File: src/rtl/data_mem_arbiter_if.sv
// Bus bundle for data_mem_arbiter: MEM-stage port, debug dump port and memory port.
// slave is the arbiter's view; master is the surrounding pipeline/debug/memory view.
interface data_mem_arbiter_if #(
    parameter int unsigned len_data = 32,
    parameter int unsigned len_addr = 6
);
    logic                halt_flag;
    logic                pipe_rd;
    logic                pipe_wr;
    logic [len_addr-1:0] pipe_addr;
    logic [len_data-1:0] pipe_wdata;
    logic [len_data-1:0] pipe_rdata;
    logic                pipe_stall;
    logic                dump_req;
    logic [len_data-1:0] dbg_data;
    logic                dbg_valid;
    logic                dbg_ready;
    logic                dump_busy;
    logic                dump_done;
    logic                mem_rd;
    logic                mem_wr;
    logic [len_addr-1:0] mem_addr;
    logic [len_data-1:0] mem_wdata;
    logic [len_data-1:0] mem_rdata;

    modport slave (
        input  halt_flag, pipe_rd, pipe_wr, pipe_addr, pipe_wdata, dump_req, dbg_ready,
               mem_rdata,
        output pipe_rdata, pipe_stall, dbg_data, dbg_valid, dump_busy, dump_done,
               mem_rd, mem_wr, mem_addr, mem_wdata
    );

    modport master (
        output halt_flag, pipe_rd, pipe_wr, pipe_addr, pipe_wdata, dump_req, dbg_ready,
               mem_rdata,
        input  pipe_rdata, pipe_stall, dbg_data, dbg_valid, dump_busy, dump_done,
               mem_rd, mem_wr, mem_addr, mem_wdata
    );
endinterface

File: src/rtl/data_mem_arbiter.sv
// Data memory arbiter: MEM-stage passthrough, or a word-by-word memory dump to the debug unit.
// Optional DUMP_CHECKSUM_EN appends an XOR checksum word after the last dumped word.
module data_mem_arbiter #(
    parameter int unsigned len_data  = 32,
    parameter int unsigned len_addr  = 6,
    parameter int unsigned mem_depth = 64
) (
    input logic                clk,
    input logic                reset,
    data_mem_arbiter_if.slave  bus
);
    typedef enum logic [2:0] {
        StPipe,
        StRd,
        StLatch,
        StSend,
        StFin
`ifdef DUMP_CHECKSUM_EN
        , StCsum
`endif
    } state_e;

    localparam logic [len_addr-1:0] LastAddr = len_addr'(mem_depth - 1);

    state_e              state_q, state_d;
    logic [len_addr-1:0] addr_cnt_q, addr_cnt_d;
    logic [len_data-1:0] dbg_data_q, dbg_data_d;
`ifdef DUMP_CHECKSUM_EN
    logic [len_data-1:0] csum_q, csum_d;
`endif

    always_ff @(posedge clk) begin
        if (reset) begin
            state_q    <= StPipe;
            addr_cnt_q <= '0;
            dbg_data_q <= '0;
`ifdef DUMP_CHECKSUM_EN
            csum_q     <= '0;
`endif
        end else begin
            state_q    <= state_d;
            addr_cnt_q <= addr_cnt_d;
            dbg_data_q <= dbg_data_d;
`ifdef DUMP_CHECKSUM_EN
            csum_q     <= csum_d;
`endif
        end
    end

    always_comb begin
        state_d        = state_q;
        addr_cnt_d     = addr_cnt_q;
        dbg_data_d     = dbg_data_q;
`ifdef DUMP_CHECKSUM_EN
        csum_d         = csum_q;
`endif
        // Dump owns the memory unless we are in StPipe.
        bus.mem_rd     = 1'b0;
        bus.mem_wr     = 1'b0;
        bus.mem_addr   = addr_cnt_q;
        bus.mem_wdata  = '0;
        bus.pipe_rdata = '0;
        bus.pipe_stall = 1'b1;
        bus.dump_busy  = 1'b1;
        bus.dbg_valid  = 1'b0;
        bus.dump_done  = 1'b0;
        bus.dbg_data   = dbg_data_q;

        case (state_q)
            StPipe: begin
                bus.mem_rd     = bus.pipe_rd;
                bus.mem_wr     = bus.pipe_wr;
                bus.mem_addr   = bus.pipe_addr;
                bus.mem_wdata  = bus.pipe_wdata;
                bus.pipe_rdata = bus.mem_rdata;
                bus.pipe_stall = 1'b0;
                bus.dump_busy  = 1'b0;
                if (bus.dump_req && bus.halt_flag) begin
                    state_d = StRd;
                end
            end
            StRd: begin
                bus.mem_rd = 1'b1;
`ifdef DUMP_CHECKSUM_EN
                if (addr_cnt_q == '0) begin
                    csum_d = '0;
                end
`endif
                state_d = StLatch;
            end
            StLatch: begin
                dbg_data_d = bus.mem_rdata;
`ifdef DUMP_CHECKSUM_EN
                csum_d     = csum_q ^ bus.mem_rdata;
`endif
                state_d    = StSend;
            end
            StSend: begin
                bus.dbg_valid = 1'b1;
                if (bus.dbg_ready) begin
                    if (addr_cnt_q == LastAddr) begin
`ifdef DUMP_CHECKSUM_EN
                        dbg_data_d = csum_q;
                        state_d    = StCsum;
`else
                        state_d    = StFin;
`endif
                    end else begin
                        addr_cnt_d = addr_cnt_q + len_addr'(1);
                        state_d    = StRd;
                    end
                end
            end
`ifdef DUMP_CHECKSUM_EN
            StCsum: begin
                bus.dbg_valid = 1'b1;
                if (bus.dbg_ready) begin
                    state_d = StFin;
                end
            end
`endif
            StFin: begin
                bus.dump_done = 1'b1;
                addr_cnt_d    = '0;
                state_d       = StPipe;
            end
            default: state_d = StPipe;
        endcase
    end
endmodule

File: src/flat_wrapper.sv
// flat-port wrapper written by rule: the top's interface ports become plain ports
module data_mem_arbiter_flat 
#(
    parameter int unsigned len_data  = 32,
    parameter int unsigned len_addr  = 6,
    parameter int unsigned mem_depth = 64
)
  (clk, reset, bus_halt_flag, bus_pipe_rd, bus_pipe_wr, bus_pipe_addr, bus_pipe_wdata, bus_dump_req, bus_dbg_ready, bus_mem_rdata, bus_pipe_rdata, bus_pipe_stall, bus_dbg_data, bus_dbg_valid, bus_dump_busy, bus_dump_done, bus_mem_rd, bus_mem_wr, bus_mem_addr, bus_mem_wdata);
  data_mem_arbiter_if #(.len_data(len_data), .len_addr(len_addr)) bus_i ();
  input logic clk;
  input logic reset;
  input wire logic [$bits(bus_i.halt_flag)-1:0] bus_halt_flag;
  input wire logic [$bits(bus_i.pipe_rd)-1:0] bus_pipe_rd;
  input wire logic [$bits(bus_i.pipe_wr)-1:0] bus_pipe_wr;
  input wire logic [$bits(bus_i.pipe_addr)-1:0] bus_pipe_addr;
  input wire logic [$bits(bus_i.pipe_wdata)-1:0] bus_pipe_wdata;
  input wire logic [$bits(bus_i.dump_req)-1:0] bus_dump_req;
  input wire logic [$bits(bus_i.dbg_ready)-1:0] bus_dbg_ready;
  input wire logic [$bits(bus_i.mem_rdata)-1:0] bus_mem_rdata;
  output wire logic [$bits(bus_i.pipe_rdata)-1:0] bus_pipe_rdata;
  output wire logic [$bits(bus_i.pipe_stall)-1:0] bus_pipe_stall;
  output wire logic [$bits(bus_i.dbg_data)-1:0] bus_dbg_data;
  output wire logic [$bits(bus_i.dbg_valid)-1:0] bus_dbg_valid;
  output wire logic [$bits(bus_i.dump_busy)-1:0] bus_dump_busy;
  output wire logic [$bits(bus_i.dump_done)-1:0] bus_dump_done;
  output wire logic [$bits(bus_i.mem_rd)-1:0] bus_mem_rd;
  output wire logic [$bits(bus_i.mem_wr)-1:0] bus_mem_wr;
  output wire logic [$bits(bus_i.mem_addr)-1:0] bus_mem_addr;
  output wire logic [$bits(bus_i.mem_wdata)-1:0] bus_mem_wdata;
  assign bus_i.halt_flag = bus_halt_flag;
  assign bus_i.pipe_rd = bus_pipe_rd;
  assign bus_i.pipe_wr = bus_pipe_wr;
  assign bus_i.pipe_addr = bus_pipe_addr;
  assign bus_i.pipe_wdata = bus_pipe_wdata;
  assign bus_i.dump_req = bus_dump_req;
  assign bus_i.dbg_ready = bus_dbg_ready;
  assign bus_i.mem_rdata = bus_mem_rdata;
  assign bus_pipe_rdata = bus_i.pipe_rdata;
  assign bus_pipe_stall = bus_i.pipe_stall;
  assign bus_dbg_data = bus_i.dbg_data;
  assign bus_dbg_valid = bus_i.dbg_valid;
  assign bus_dump_busy = bus_i.dump_busy;
  assign bus_dump_done = bus_i.dump_done;
  assign bus_mem_rd = bus_i.mem_rd;
  assign bus_mem_wr = bus_i.mem_wr;
  assign bus_mem_addr = bus_i.mem_addr;
  assign bus_mem_wdata = bus_i.mem_wdata;
  data_mem_arbiter #(.len_data(len_data), .len_addr(len_addr), .mem_depth(mem_depth)) u_core (.clk(clk), .reset(reset), .bus(bus_i));
endmodule
File: config.mk
export PLATFORM = ihp-sg13g2
export DESIGN_NAME = data_mem_arbiter_flat
export DESIGN_NICKNAME = d
export VERILOG_FILES = /design/src/rtl/data_mem_arbiter_if.sv /design/src/rtl/data_mem_arbiter.sv /design/src/flat_wrapper.sv
export SDC_FILE = /design/constraint.sdc
export NUM_CORES = 1
export LEC_CHECK = 0
export BUFFER_PORTS_ARGS = -buffer_cell sg13g2_buf_2
export CAP_MARGIN = 40
export CORE_UTILIZATION = 44
export DETAILED_ROUTE_END_ITERATION = 7
export GPL_TIMING_DRIVEN = 0
export PLACE_DENSITY = 0.92
export SYNTH_ARGS = -nofsm -noshare
export SYNTH_HDL_FRONTEND = slang
export SYNTH_SLANG_ARGS = --single-unit
File: constraint.sdc
create_clock -name clk -period 0.98 [get_ports clk]
set_input_delay 0.098 -clock clk [delete_from_list [all_inputs] [get_ports clk]]
set_output_delay 0.098 -clock clk [all_outputs]
set_load 0.05 [all_outputs]
File: ihp-sg13g2_excerpts/config.mk
# Some lines of ihp-sg13g2/config.mk
# A value set with ?= is a default, which the design's own settings replace.
export DONT_USE_CELLS += \
sg13g2_lgcp_1 \
sg13g2_sighold \
sg13g2_slgcp_1 \
sg13g2_dfrbp_2
export MIN_ROUTING_LAYER    ?= Metal2
export MAX_ROUTING_LAYER    ?= Metal5
File: ihp-sg13g2_excerpts/tech.lef
# Some lines of ihp-sg13g2/lef/sg13g2_tech.lef
LAYER Metal1
  TYPE ROUTING ;
  DIRECTION HORIZONTAL ;
  PITCH 0.42 ;
  WIDTH 0.16 ;
END Metal1
LAYER Metal2
  TYPE ROUTING ;
  DIRECTION VERTICAL ;
  PITCH 0.48 ;
  WIDTH 0.20 ;
END Metal2
LAYER Metal3
  TYPE ROUTING ;
  DIRECTION HORIZONTAL ;
  PITCH 0.42 ;
  WIDTH 0.20 ;
END Metal3
LAYER Metal4
  TYPE ROUTING ;
  DIRECTION VERTICAL ;
  PITCH 0.48 ;
  WIDTH 0.20 ;
END Metal4
LAYER Metal5
  TYPE ROUTING ;
  DIRECTION HORIZONTAL ;
  PITCH 0.42 ;
  WIDTH 0.20 ;
END Metal5
# Some lines of ihp-sg13g2/lef/sg13g2_stdcell.lef
SITE CoreSite
  CLASS CORE ;
  SIZE 0.48 BY 3.78 ;
END CoreSite
File: ihp-sg13g2_excerpts/setRC.tcl
# Some lines of ihp-sg13g2/setRC.tcl
# kohm/um and pF/um, for estimates until the routed wires are extracted.
set_layer_rc -layer Metal2 -resistance 2.53519E-03 -capacitance 1.69121E-04
set_layer_rc -layer Metal3 -resistance 1.54329E-03 -capacitance 1.82832E-04
set_layer_rc -layer Metal4 -resistance 6.31424E-04 -capacitance 1.66454E-04
set_layer_rc -layer Metal5 -resistance 6.84051E-04 -capacitance 8.57431E-05
set_wire_rc -signal -resistance 2.07259E-03 -capacitance 1.73072E-04
set_wire_rc -clock -resistance 2.48603E-03 -capacitance 1.44812E-04
File: ihp-sg13g2_excerpts/cells.lib
/* Parts of the Liberty data used for synthesis and timing (excerpt, values as in the source).
   Cells: for some kinds of gate, the type with the most instances after synthesis of the first run.
   It also covers part of the worst setup path after synthesis of the first run. Some of that path's
   arcs have their delay table, with only the index points near the path's slews and loads. Further
   tables are examples, with their first few index points only. Other cells, attributes and tables
   are omitted. */
/* ihp-sg13g2/lib/sg13g2_stdcell_typ_1p20V_25C.lib */
library (sg13g2_stdcell_typ_1p20V_25C) {
  delay_model : table_lookup;
  capacitive_load_unit (1,pf);
  leakage_power_unit : "1pW";
  time_unit : "1ns";
  voltage_unit : "1V";
  nom_temperature : 25;
  nom_voltage : 1.2;
  operating_conditions (sg13g2_stdcell_typ_1p20V_25C) {
    process : 1;
    temperature : 25;
    voltage : 1.2;
  }
  lu_table_template (TIMING_DELAY_7x7ds1) {
    variable_1 : input_net_transition;
    variable_2 : total_output_net_capacitance;
  }
  power_lut_template (passive_POWER_7x1ds1) {
    variable_1 : input_transition_time;
  }
  cell (sg13g2_and2_1) {
    area : 9.072;
    cell_leakage_power : 137.61;
    pin (X) {
      direction : "output";
      function : "(A*B)";
    }
    pin (A) {
      direction : "input";
      capacitance : 0.00254256;
    }
    pin (B) {
      direction : "input";
      capacitance : 0.00253612;
    }
  }
  cell (sg13g2_buf_1) {
    area : 7.2576;
    pin (X) {
      direction : "output";
      function : "A";
      timing () {
        related_pin : "A";
        timing_sense : positive_unate;
        timing_type : combinational;
        cell_fall (TIMING_DELAY_7x7ds1) {
          index_1 ("0.0186, 0.0966, 0.174");
          index_2 ("0.0234, 0.039, 0.0648, 0.108");
          values ( \
            "0.107891, 0.142774, 0.200168, 0.296146", \
            "0.142136, 0.177085, 0.234525, 0.330515", \
            "0.163464, 0.198522, 0.256115, 0.352066" \
          );
        }
      }
    }
    pin (A) {
      direction : "input";
      capacitance : 0.00226339;
    }
  }
  cell (sg13g2_buf_16) {
    area : 45.36;
    pin (X) {
      direction : "output";
      function : "A";
      timing () {
        related_pin : "A";
        timing_sense : positive_unate;
        timing_type : combinational;
        cell_fall (TIMING_DELAY_7x7ds1) {
          index_1 ("0.0186, 0.0966, 0.174");
          index_2 ("0.001, 0.3744");
          values ( \
            "0.0631229, 0.12956", \
            "0.100157, 0.167888", \
            "0.124746, 0.194519" \
          );
        }
      }
    }
    pin (A) {
      direction : "input";
      capacitance : 0.0170499;
    }
  }
  cell (sg13g2_buf_2) {
    area : 9.072;
    pin (X) {
      direction : "output";
      function : "A";
      timing () {
        related_pin : "A";
        timing_sense : positive_unate;
        timing_type : combinational;
        cell_rise (TIMING_DELAY_7x7ds1) {
          index_1 ("0.0186, 0.0966");
          index_2 ("0.001, 0.0468");
          values ( \
            "0.0560683, 0.126202", \
            "0.0935084, 0.164723" \
          );
        }
      }
    }
    pin (A) {
      direction : "input";
      capacitance : 0.00261926;
    }
  }
  cell (sg13g2_dfrbpq_1) {
    area : 48.9888;
    cell_leakage_power : 510.516;
    pin (Q) {
      direction : "output";
      function : "IQ";
      timing () {
        related_pin : "CLK";
        timing_sense : non_unate;
        timing_type : rising_edge;
        cell_fall (TIMING_DELAY_7x7ds1) {
          index_1 ("0.0186, 0.0966");
          index_2 ("0.001, 0.0234");
          values ( \
            "0.154285, 0.209118", \
            "0.191894, 0.246853" \
          );
        }
      }
    }
    pin (CLK) {
      direction : "input";
      capacitance : 0.00276968;
      internal_power () {
        rise_power (passive_POWER_7x1ds1) {
          index_1 ("0.0186, 0.0966, 0.174");
          values ( \
            "0.0110468, 0.0106605, 0.0106869" \
          );
        }
      }
    }
    pin (D) {
      direction : "input";
      capacitance : 0.00141962;
    }
    pin (RESET_B) {
      direction : "input";
      capacitance : 0.00508666;
    }
    ff (IQ,IQN) {
      clear : "RESET_B'";
      clocked_on : "CLK";
      next_state : "D";
    }
  }
  cell (sg13g2_inv_1) {
    area : 5.4432;
    pin (Y) {
      direction : "output";
      function : "!(A)";
      timing () {
        related_pin : "A";
        timing_sense : negative_unate;
        timing_type : combinational;
        cell_fall (TIMING_DELAY_7x7ds1) {
          index_1 ("0.0186, 0.0966, 0.174");
          index_2 ("0.039, 0.0648");
          values ( \
            "0.106608, 0.163526", \
            "0.155482, 0.21366", \
            "0.196172, 0.259858" \
          );
        }
      }
    }
    pin (A) {
      direction : "input";
      capacitance : 0.00286745;
    }
  }
  cell (sg13g2_nand2_1) {
    area : 7.2576;
    cell_leakage_power : 81.2456;
    pin (Y) {
      direction : "output";
      function : "!(A*B)";
    }
    pin (A) {
      direction : "input";
      capacitance : 0.00288593;
    }
    pin (B) {
      direction : "input";
      capacitance : 0.00297812;
    }
  }
  cell (sg13g2_nor3_2) {
    area : 16.3296;
    pin (Y) {
      direction : "output";
      function : "!(A+B+C)";
      timing () {
        related_pin : "B";
        timing_sense : negative_unate;
        timing_type : combinational;
        cell_rise (TIMING_DELAY_7x7ds1) {
          index_1 ("0.0186, 0.0966");
          index_2 ("0.001, 0.0468, 0.078");
          values ( \
            "0.0646975, 0.269395, 0.406645", \
            "0.0892436, 0.298488, 0.43628" \
          );
        }
      }
    }
    pin (A) {
      direction : "input";
      capacitance : 0.00575969;
    }
    pin (B) {
      direction : "input";
      capacitance : 0.0057518;
    }
    pin (C) {
      direction : "input";
      capacitance : 0.00557185;
    }
  }
}
# [Use of the excerpt's cells after synthesis of the first run]
[synth_cells_by_type] lib_cell="nand2_1" n=75 total_area_um2=544.3
[synth_cells_by_type] lib_cell="and2_1" n=73 total_area_um2=662.3
[synth_cells_by_type] lib_cell="dfrbpq_1" n=41 total_area_um2=2008.5
[synth_cells_by_type] lib_cell="buf_2" n=11 total_area_um2=99.8
[synth_cells_by_type] lib_cell="inv_1" n=8 total_area_um2=43.5
[synth_cells_by_type] lib_cell="buf_1" n=5 total_area_um2=36.3
[synth_cells_by_type] lib_cell="buf_16" n=2 total_area_um2=90.7
[synth_cells_by_type] lib_cell="nor3_2" n=2 total_area_um2=32.7
[synth_cells_by_type] lib_cell="other types (16)" n=83 total_area_um2=839.9
[synth_cells_by_type] lib_cell="all cells" n=300 total_area_um2=4358.0

# [Cell delays on the worst setup path before layout of the first run]
# No wires, ideal clock.
[synth_path_start] path_kind="register -> output" launch_clk_at_ns=0.0000
[synth_path_arcs] lib_cell="dfrbpq_1" arc="CLK->Q" edges="rise->fall" input_slew_ns=0.0000 fanout=1 load_pF=0.0168 arc_delay_ns=0.1839 out_arrival_ns=0.1839
[synth_path_arcs] lib_cell="buf_16" arc="A->X" edges="fall->fall" input_slew_ns=0.0597 fanout=9 load_pF=0.0313 arc_delay_ns=0.0881 out_arrival_ns=0.2720
[synth_path_arcs] lib_cell="nor3_2" arc="B->Y" edges="fall->rise" input_slew_ns=0.0232 fanout=1 load_pF=0.0027 arc_delay_ns=0.0736 out_arrival_ns=0.3456
[synth_path_arcs] lib_cell="buf_2" arc="A->X" edges="rise->rise" input_slew_ns=0.0542 fanout=6 load_pF=0.0220 arc_delay_ns=0.1056 out_arrival_ns=0.4511
[synth_path_arcs] lib_cell="buf_2" arc="A->X" edges="rise->rise" input_slew_ns=0.0568 fanout=10 load_pF=0.0318 arc_delay_ns=0.1220 out_arrival_ns=0.5732
[synth_path_arcs] lib_cell="inv_1" arc="A->Y" edges="rise->fall" input_slew_ns=0.0757 fanout=2 load_pF=0.0522 arc_delay_ns=0.1721 out_arrival_ns=0.7452
[synth_path_arcs] lib_cell="buf_1" arc="A->X" edges="fall->fall" input_slew_ns=0.1660 fanout=1 load_pF=0.0500 arc_delay_ns=0.2208 out_arrival_ns=0.9661
[synth_capture] arrival_ns=0.9661 required_time_ns=0.8820 setup_slack_ns=-0.0841

==> impl_metrics.ini, run 1 <==
[sta]
finClkSkew_ns = 0.0135
period_share_pct = 139
timing.slew.headroom_pct = 87.4
hold_ws_ns = 0.0428
drv_fanout = 0
period_needed_ns = 1.37
tightestPinTransition_ns = 0.315
fin_ws_ns = -0.386
setup_viol = 114
hold_viol = 0
setup_tns_ns = -27.21
fmax_mhz = 732
rsz0062_at_grt = yes
drv_slew = 0

[synth]
synth_largest_area_cell = dfrbpq_1
synthesis.area_mm2 = 0.00436
synthCells = 300
synth_top_area_share_pct = 46.1
synth.distinct_cells = 24
ys_warn_count = 1
synth_ff_type = dfrbpq_1
synth_most_common_cell = nand2_1
syn_avg_cell_area_um2 = 14.5
synth_common_cells = 75 x nand2_1, 73 x and2_1, 41 x dfrbpq_1, 34 x a21oi_1, 13 x o21ai_1
ys_seq_elements = 41
ys_top_cells_by_area = dfrbpq_1 46%, and2_1 15%, nand2_1 12%
synth_seq_area_share_pct = 46.1

[floorplanning]
die_w_um = 135
initial_core_util_pct = 46.6
dieHeight_um = 135
well_tap_count = 0
ios = 185
die_area_mm2 = 0.0181
rows = 25
core-area_mm2 = 0.00934

[hold_path]
min_from = bus_mem_rdata[31]
hold_path_end = u_core.bus.dbg_data[31]
holdCritPathClass = in -> reg
hold_depth = 3

[grt]
grt_pass1_wl_um = 24000
grt_max_degree = 11
grt_pass1_vias = 3096
grt_usage_pct = 12.2
antenna_found_initial = 0
grt.overflow.total = 0

[placement]
post-dp-hpwl_um = 11200
portBuffers = 184
dp_slack_ns = -0.577
gp_congestion = 0.614

[routing]
vias_per_cell = 6.49
drtIter0Drc = 606
wl_um = 23300
routedWlPerCell_um = 39.8
drc = 0
drt_pass1_iterations = 4
vias = 3802
ant_nets = 0

[setup_path]
worst_setup_path_end_kind = output pin
r2r-end = u_core.bus.dbg_data[19]
reg2reg_setup_slack_ns = -0.17
cp.required_ns = 0.88
cp_slowest_stage_delay_ns = 0.21
r2r_cells = 10
r2r_start = u_core.state_q[0]
crit_slowest_cell = dfrbpq_2
cp-start-kind = flip-flop
cpMostUsedCell = buf_16
cp_max_fo = 8
criticalPathCategory = reg -> out
path_cells = buf_16 > nor3_2 > buf_8 > buf_16 > buf_16 > buf_16 > buf_16 > and2_2 > buf_8
worstPathArrival_ns = 1.27

[layout]
diodes = 0
drive_gt1_share_pct = 57.5
area_growth_pct = 109
nets = 658
utilization_pct = 97.3

[run]
maxCapViolations = 0

[cts]
clkSinkCount = 41
numCtsBuffers = 9
htree_levels = 3
clk_latency_ns = 0.24
clock-root-buffer = buf_4
clock_path_buffers = 2
cts_tree = built
clk_pin_slew_ns = 0.06

[status]
violations = negative setup slack
status = finished with violations

[pwr]
ir_drop_mv = 9.85
fin_total_pwr_mw = 6.00
leakage_nw = 176
p_per_area_mw_per_mm2 = 660
critical path: cells and delay by family (launching register included):
kind / cells / cell delay [ns]
buffers and inverters: 7 / 0.57
and+or+nand+nor: 2 / 0.26
DFF: 1 / 0.21
report_power, final:
group,total (mW),internal (mW),switching (mW)
Clock,0.865,0.361,0.504
Combinational,2.68,1.30,1.38
Sequential,2.45,2.39,0.0606
area by class of cell:
class | count | area (µm²)
sequential | 41 | 2020
clock inverter | 7 | 38.1
multi-input combinational | 226 | 2290
clock buffer | 9 | 131
buffer | 21 | 546
fill | 92 | 254
timing repair buffer | 233 | 3720
tie | 41 | 298
inverter | 8 | 45.4
cell usage in the layout, fill, tap and decap left out, types with 3 or more instances in the layout:
master and n:
and2_1 50, dfrbpq_2 4, nand2_2 34, buf_16 21, buf_8 82, buf_2 114
buf_4 20, nor2_1 8, dfrbpq_1 37, a21oi_2 31, o21ai_1 13, nand3_1 3
buf_1 26, a22oi_1 5, a21oi_1 3, nand2_1 41, tiehi 41, inv_1 14
and2_2 23
sequential cells by signal, indices dropped and copies added, names as in the netlist:
register / flops
u_core.bus.dbg_data: 32
u_core.addr_cnt_q: 6
u_core.state_q: 3
cell families after synthesis:
kind of cell	share of synthesized area, %
other	0.167
and+or+nand+nor	33.5
buffers and inverters	9.24
DFF	46.1
AOI/OAI and AO/OA	11.0
routing by layer:
layer	vias to the layer above	share of wire, %	routed length [µm]	GRT usage, %
Metal5	-	0.45	104	0
Metal3	458	37	8720	17.0
Metal2	1811	46	10800	33.6
Metal1	1522	-	-	-
Metal4	11	16	3730	0.389
worst max-delay path by stage:
| stage | startpoint | to | slack (ns) | cells past startpoint |
|---|---|---|---|---|
| floorplan | u_core.state_q[1] | bus_mem_addr[0] | -0.008 | 5 |
| finish | u_core.state_q[0] | bus_mem_wdata[16] | -0.39 | 9 |
| CTS | u_core.state_q[2] | bus_mem_wdata[21] | -0.35 | 10 |
| detailed placement | u_core.state_q[2] | bus_mem_wdata[21] | -0.58 | 10 |
| global route | u_core.state_q[0] | bus_mem_addr[3] | -0.47 | 9 |
| global placement | u_core.state_q[2] | bus_mem_wdata[15] | -0.07 | 7 |
per-stage QoR:
step | cell area, µm² | std cells
5_1_grt | 9090 | 586
3_3_place_gp | 6340 | 524
4_1_cts | 8130 | 568
2_1_floorplan | 4670 | 340
3_5_place_dp | 6490 | 544
6_report | 9090 | 586
repair_timing:
item                       4_1_cts  5_1_grt
setup endpoints to repair      115      113
pin swaps                       34       77
setup buffers                   10       19
resized for setup              194      136
hold buffers                     0        0
(Power assumes the default switching activity.)
==> run 2: changes to the inputs <==
--- a/config.mk
+++ b/config.mk
@@ -5,9 +5,11 @@
 export SDC_FILE = /design/constraint.sdc
 export NUM_CORES = 1
 export LEC_CHECK = 0
+export ABC_AREA = 1
 export BUFFER_PORTS_ARGS = -buffer_cell sg13g2_buf_2
 export CAP_MARGIN = 40
-export CORE_UTILIZATION = 44
+export CORE_ASPECT_RATIO = 0.9
+export CORE_UTILIZATION = 43
 export DETAILED_ROUTE_END_ITERATION = 7
 export GPL_TIMING_DRIVEN = 0
 export PLACE_DENSITY = 0.92
==> run 2 against run 1 <==
Effect of this change: the flow still finishes with violations (negative setup slack); sequential cell count is the same; clock-buffer cell count is the same; first-iteration DRC count shrank 42%; sequential share of layout area grew 1.1 points; synthesized cell count grew 2.3%; critical endpoint is now bus_mem_rd; highest routed layer unchanged.
==> impl_metrics.ini, run 2 <==
[layout]
register_area_mm2 = 0.00202
largest_register_ffs = 32
layout_commonest_cell = buf_2
area_growth_pct = 106
final_cell_mix = 123 x buf_2, 85 x buf_8, 65 x nor2b_2, 47 x inv_1, 41 x tiehi
nets = 670
drive_gt1_share_pct = 55.5
multi_input_area_mm2 = 0.00209
nFillCells = 233
diodes = 0
final_cells = 598

[synth]
synth.distinct_cells = 17
synth_ff_type = dfrbpq_1
ys_top_cells_by_area = dfrbpq_1 48%, nor2b_1 14%, a21oi_1 10%
synth_largest_area_cell = dfrbpq_1
ys_warn_count = 1
synth_seq_area_share_pct = 47.8
synth_common_cells = 65 x nor2b_1, 47 x a21oi_1, 44 x inv_1, 41 x dfrbpq_1, 34 x o21ai_1
syn_avg_cell_area_um2 = 13.7
ys_seq_elements = 41
synth_top_area_share_pct = 47.8
synthCells = 307
synth_most_common_cell = nor2b_1
synthesis.area_mm2 = 0.00420

[sta]
fmax_mhz = 778
rsz0062_at_grt = yes
setup_viol = 100
tightestPinTransition_ns = 0.197
hold_viol = 0
drv_slew = 0
fin_ws_ns = -0.306
timing.slew.headroom_pct = 92.1
finClkSkew_ns = 0.0151
period_needed_ns = 1.29
drv_fanout = 0
period_share_pct = 131

[floorplanning]
dieHeight_um = 129
die_w_um = 139
ios = 185
rows = 24
die_area_mm2 = 0.0179
initial_core_util_pct = 44.7
well_tap_count = 0
core-area_mm2 = 0.00941

[routing]
ant_nets = 0
drt_pass1_iterations = 4
drtIter0Drc = 351
wl_um = 18400
wl_metal2_um = 10200
drc = 0
vias_per_cell = 5.53
dr_wl_metal3_um = 6850
vias = 3308
dr_wl_metal4_um = 1360
routedWlPerCell_um = 30.8

[pwr]
p_comb_share_pct = 54.1
power.switching_mw = 2.62
leakage_nw = 171
p_seq_share_pct = 35.1
pwr-share-clk_pct = 10.8
p_int_mw = 4.70
p_per_area_mw_per_mm2 = 846
swShare_pct = 35.8
ir_drop_mv = 11.0

[placement]
portBuffers = 184
post-dp-hpwl_um = 11800
gp_congestion = 0.620
dp.cells = 549
dp_slack_ns = -0.299

[cts]
cts_tree = built
numCtsBuffers = 9
clk_latency_ns = 0.23
clock-root-buffer = buf_4
clkSinkCount = 41
htree_levels = 3
clk_pin_slew_ns = 0.06
clock_path_buffers = 2
hold_buffers = 0

[status]
status = finished with violations
violations = negative setup slack

[grt]
grt_pass1_vias = 3151
grt_max_degree = 11
antenna_found_initial = 0
grt_pass1_wl_um = 24800
grt.overflow.total = 0
grt_usage_pct = 12.7

[run]
maxCapViolations = 0

[setup_path]
cp_max_fo = 7
r2r_start = u_core.state_q[0]
critPathCapture = bus_mem_rd
worstPathArrival_ns = 1.19
r2r_cells = 9
cp-start-kind = flip-flop
cp.required_ns = 0.88
worstSetupStartpoint = u_core.state_q[2]
criticalPathCategory = reg -> out
worst_setup_path_end_kind = output pin
reg2reg_setup_slack_ns = -0.17
r2r-end = u_core.addr_cnt_q[3]

[hold_path]
holdCritPathClass = in -> reg
==> run 2: changes by cell type in the layout (fill, tap and decap cells not counted), moves of 23 or more <==
cell	delta
nand2_2	-27
a21oi_1	+35
and2_2	-23
inv_1	+33
nor2b_2	+64
nand2_1	-27
and2_1	-49
==> run 2: kinds of logic (layout without fill, tap and decap cells) <==
| logic type | Yosys count | in the layout | synth area share (%) |
|---|---|---|---|
| AND/OR/NAND/NOR | 116 | 116 | 24.4 |
| AO/OA/AOI/OAI | 82 | 82 | 17.8 |
| buffers and inverters | 67 | 318 | 9.88 |
| flip-flops | 41 | 41 | 47.8 |
| other | 1 | 41 | 0.173 |
==> run 2: what timing repair did <==
action	in CTS	in global routing
gates resized for setup	212	40
setup endpoints to repair	109	114
pin swaps	10	13
setup buffers	19	21
==> run 2: worst max-delay path: stages (launching register included) <==
cell and delay (ns):
dfrbpq_2 0.20, nor2_2 0.09, nand2_2 0.08, buf_8 0.09, buf_16 0.07, buf_16 0.07, buf_1 0.08, o21ai_1 0.11
buf_4 0.16
==> run 2: area by class of cell <==
| type | instances | share of cell area [%] |
|---|---|---|
| repair buffers | 237 | 40.7 |
| multi-input cells | 198 | 24.1 |
| flip-flops and latches | 41 | 23.3 |
| tie cells | 41 | 3.44 |
| plain buffers | 18 | 3.39 |
| inverters | 47 | 3.14 |
| clock buffers | 9 | 1.51 |
| clock inverters | 7 | 0.440 |
==> run 2: worst min path at each step <==
stage                                       to   from  cells past startpoint  slack [ns]
after floorplan              u_core.state_q[1]  reset                      1        0.15
after CTS                 u_core.addr_cnt_q[3]  reset                      2        0.02
after global placement       u_core.state_q[1]  reset                      2        0.26
after detailed placement  u_core.addr_cnt_q[3]  reset                      2        0.27
after global routing      u_core.addr_cnt_q[2]  reset                      2        0.03
final                     u_core.addr_cnt_q[2]  reset                      2        0.03
==> run 2: power groups by stage <==
| stage | registers, mW | logic, mW | clock network, mW |
|---|---|---|---|
| final | 2.57 | 3.96 | 0.794 |
| after global routing | 2.57 | 4.11 | 0.865 |
| after CTS | 2.56 | 3.59 | 0.772 |
| after detailed placement | 2.59 | 2.54 | 0 |
| after global placement | 2.58 | 2.44 | 0 |
| after floorplan | 2.84 | 1.46 | 0 |
==> run 2: per-stage QoR <==
stage	power, mW	area [µm²]	hold slack, ns	TNS, ns	utilization, %
floorplan	4.31	4750	0.151	-1.31	-
global placement	5.02	6420	0.263	-4.50	68.3
detailed placement	5.13	6550	0.269	-16.23	69.7
CTS	6.93	8270	0.0204	-12.40	87.9
global route	7.54	8660	0.0319	-25.96	92.1
finish	7.32	8660	0.0307	-19.70	92.1
==> run 2: routing by layer <==
layer | share of wire, % | up-vias | track usage [%]
Metal5 | 0.14 | - | 0
Metal4 | 7.3 | 2 | 0.571
Metal3 | 37 | 220 | 16.6
Metal2 | 55 | 1549 | 36.9
Metal1 | - | 1537 | -
==> run 3: changes to the inputs <==
--- a/config.mk
+++ b/config.mk
@@ -9,10 +9,11 @@
 export BUFFER_PORTS_ARGS = -buffer_cell sg13g2_buf_2
 export CAP_MARGIN = 40
 export CORE_ASPECT_RATIO = 0.9
-export CORE_UTILIZATION = 43
+export CORE_UTILIZATION = 44
+export CTS_BUF_LIST = sg13g2_buf_4
 export DETAILED_ROUTE_END_ITERATION = 7
 export GPL_TIMING_DRIVEN = 0
-export PLACE_DENSITY = 0.92
+export PLACE_DENSITY = 0.93
 export SYNTH_ARGS = -nofsm -noshare
 export SYNTH_HDL_FRONTEND = slang
 export SYNTH_SLANG_ARGS = --single-unit
==> run 3 against run 2 <==
Effect of this change: the flow now stops in 5_1_grt; synthesized cell count unchanged; area after synthesis unchanged.
==> impl_metrics.ini, run 3 <==
[cts]
numCtsBuffers = 9
clkSinkCount = 41
htree_levels = 3
clock-root-buffer = buf_4
hold_buffers = 0
clock_path_buffers = 2

[synth]
ys_warn_count = 1
synthesis.area_mm2 = 0.00420
synthCells = 307
synth_seq_area_share_pct = 47.8
syn_avg_cell_area_um2 = 13.7
ys_seq_elements = 41
synth.distinct_cells = 17
synth_top_area_share_pct = 47.8
ys_top_cells_by_area = dfrbpq_1 48%, nor2b_1 14%, a21oi_1 10%
synth_most_common_cell = nor2b_1
synth_ff_type = dfrbpq_1
synth_largest_area_cell = dfrbpq_1
synth_common_cells = 65 x nor2b_1, 47 x a21oi_1, 44 x inv_1, 41 x dfrbpq_1, 34 x o21ai_1

[floorplanning]
ios = 185
dieHeight_um = 128
initial_core_util_pct = 45.1
die_w_um = 138
rows = 24

[sta]
crit_endpoint = bus_mem_wdata[21]
worst-ep-kind = output port

[status]
status = stopped before the end
stop_stage = 5_1_grt
firstError = [ERROR DPL-0038] Utilization greater than 100%, impossible to legalize

[placement]
post-dp-hpwl_um = 11800
dpl_cell_area_mm2 = 0.00656
dp_slack_ns = -0.300
portBuffers = 184
gp_congestion = 0.636

[grt]
grt_max_degree = 11
## run 3: cell counts after synthesis
No cell type changed its count.
## run 3: what timing repair did
item                       in CTS
pin swaps                      11
gates resized for setup       209
setup endpoints to repair     115
setup buffers                  30
## run 3: per-stage QoR
step,hold WS (ns),setup TNS (ns),instances
after CTS,0.0417,-15.34,596
after detailed placement,0.278,-18.36,550
after global placement,0.268,-3.40,531
after floorplan,0.151,-1.31,347
## run 3: cell families after synthesis
family | count (synthesis) | synth area share (%)
flops | 41 | 47.8
other cells | 1 | 0.173
simple gates | 116 | 24.4
compound gates | 82 | 17.8
buf+inv | 67 | 9.88
==> run 4: changes to the inputs <==
--- a/config.mk
+++ b/config.mk
@@ -8,12 +8,10 @@
 export ABC_AREA = 1
 export BUFFER_PORTS_ARGS = -buffer_cell sg13g2_buf_2
 export CAP_MARGIN = 40
-export CORE_ASPECT_RATIO = 0.9
-export CORE_UTILIZATION = 44
-export CTS_BUF_LIST = sg13g2_buf_4
+export CORE_UTILIZATION = 30
 export DETAILED_ROUTE_END_ITERATION = 7
 export GPL_TIMING_DRIVEN = 0
-export PLACE_DENSITY = 0.93
+export PLACE_DENSITY_LB_ADDON = 0.15
 export SYNTH_ARGS = -nofsm -noshare
 export SYNTH_HDL_FRONTEND = slang
 export SYNTH_SLANG_ARGS = --single-unit
==> run 4 against run 3 <==
Effect of this change: the flow now finishes, with violations (negative setup slack).
==> impl_metrics.ini, run 4 (same netlist as run 2, synthesis figures left out) <==
[routing]
drtIter0Drc = 144
drc = 0
drt_pass1_iterations = 4
routedWlPerCell_um = 25.0
ant_nets = 0
vias = 2829
wl_um = 15000
vias_per_cell = 4.71

[pwr]
leakage_nw = 385
p_comb_share_pct = 55.1
p_per_area_mw_per_mm2 = 825
power.switching_mw = 2.54
p_int_mw = 4.88
fin_total_pwr_mw = 7.42
swShare_pct = 34.3
pwr-share-clk_pct = 10.5
ir_drop_mv = 11.0
p_seq_share_pct = 34.4

[sta]
fmax_mhz = 829
rsz0062_at_grt = yes
timing.slew.headroom_pct = 92.7
finClkSkew_ns = 0.00719
setup_tns_ns = -13.33
drv_fanout = 0
fin_ws_ns = -0.226
tightestPinTransition_ns = 0.184
period_needed_ns = 1.21
setup_viol = 98
hold_viol = 0
period_share_pct = 123
drv_slew = 0

[placement]
portBuffers = 184
post-dp-hpwl_um = 11100
dp.cells = 551
gp_congestion = 0.614

[floorplanning]
die_w_um = 153
dieHeight_um = 153
core-area_mm2 = 0.0134
rows = 30
die_area_mm2 = 0.0235
ios = 185
well_tap_count = 0
initial_core_util_pct = 31.4

[cts]
cts_tree = built
numCtsBuffers = 9
clk_latency_ns = 0.23
clk_pin_slew_ns = 0.05
htree_levels = 3
clock_path_buffers = 2
clkSinkCount = 41
clock-root-buffer = buf_4

[setup_path]
cp-start-kind = flip-flop
worst_setup_path_end_kind = output pin
r2r_start = u_core.addr_cnt_q[1]
worstPathArrival_ns = 1.11
r2r-end = u_core.addr_cnt_q[2]
cp_max_fo = 8
reg2reg_setup_slack_ns = -0.11
r2r_cells = 8
criticalPathCategory = reg -> out
cp.required_ns = 0.88

[layout]
diodes = 0
largest_register_ffs = 32
final_cells = 601
drive_gt1_share_pct = 55.7
area_growth_pct = 114
layout_commonest_cell = buf_2
utilization_pct = 67.2
final_cell_mix = 114 x buf_2, 95 x buf_8, 65 x nor2b_2, 47 x inv_1, 41 x tiehi
nets = 673

[grt]
grt.overflow.total = 0
antenna_found_initial = 0
grt_pass1_vias = 3065
grt_pass1_wl_um = 22300
grt_usage_pct = 8.56
grt_max_degree = 9

[hold_path]
min_from = reset
hold_path_end = u_core.addr_cnt_q[4]
holdCritPathClass = in -> reg
hold_depth = 2

[status]
status = finished with violations
violations = negative setup slack

[run]
maxCapViolations = 0
-- run 4: area by class of cell --
| cell class | instances | area, µm² |
|---|---|---|
| Buffer | 17 | 410 |
| Clock buffer | 9 | 131 |
| Fill cell | 646 | 4390 |
| Timing Repair Buffer | 241 | 3740 |
| Clock inverter | 7 | 38.1 |
| Inverter | 47 | 272 |
| Sequential cell | 41 | 2010 |
| Tie cell | 41 | 298 |
| Multi-Input combinational cell | 198 | 2090 |
-- run 4: how the worst max path moves through the flow --
stage,from,endpoint,slack (ns),depth (start not counted)
2_1_floorplan,u_core.state_q[1],u_core.addr_cnt_q[0],-0.13,9
3_3_place_gp,u_core.state_q[2],bus_mem_addr[1],-0.22,6
3_5_place_dp,u_core.state_q[2],bus_mem_addr[2],-0.37,7
4_1_cts,u_core.state_q[0],bus_mem_wdata[19],-0.23,9
5_1_grt,u_core.state_q[0],bus_mem_wdata[18],-0.30,9
6_report,u_core.state_q[0],bus_mem_wdata[18],-0.23,9
-- run 4: critical path, stage by stage, from the launching register on --
cell      delay [ns]
dfrbpq_2        0.20
nor2_2          0.06
nand2_2         0.06
buf_8           0.09
buf_16          0.07
buf_16          0.07
buf_16          0.07
buf_16          0.07
nor2b_2         0.07
buf_8           0.10
-- run 4: power by group through the flow --
stage               sequential (mW)  clock (mW)  combinational, mW
finish                         2.55       0.781               4.09
global route                   2.56       0.887               4.29
detailed placement             2.59           0               2.55
floorplan                      2.84           0               1.46
CTS                            2.55       0.809               3.95
global placement               2.58           0               2.47
-- run 4: through the flow --
step / instance area (µm²) / hold WS, ns / worst slack, ns
global route: 9000 / 0.0137 / -0.298
floorplan: 4750 / 0.151 / -0.128
CTS: 8770 / 0.0242 / -0.230
global placement: 6420 / 0.271 / -0.216
finish: 9000 / 0.0299 / -0.226
detailed placement: 6570 / 0.275 / -0.365
-- run 4: per-layer routing --
metal   GRT usage (%)  vias up  wire length, µm
Metal1              -     1549                -
Metal2           21.7     1238             8220
Metal3           13.4       42             6650
Metal4         0.0968        0              153
Metal5              0        -                0
-- run 4: what timing repair did --
action                                  in CTS  in global routing
endpoints found under the setup margin     113                117
pin swaps                                   16                  5
resized for setup                          259                 23
hold buffers                                 0                  0
setup buffers                               29                 16
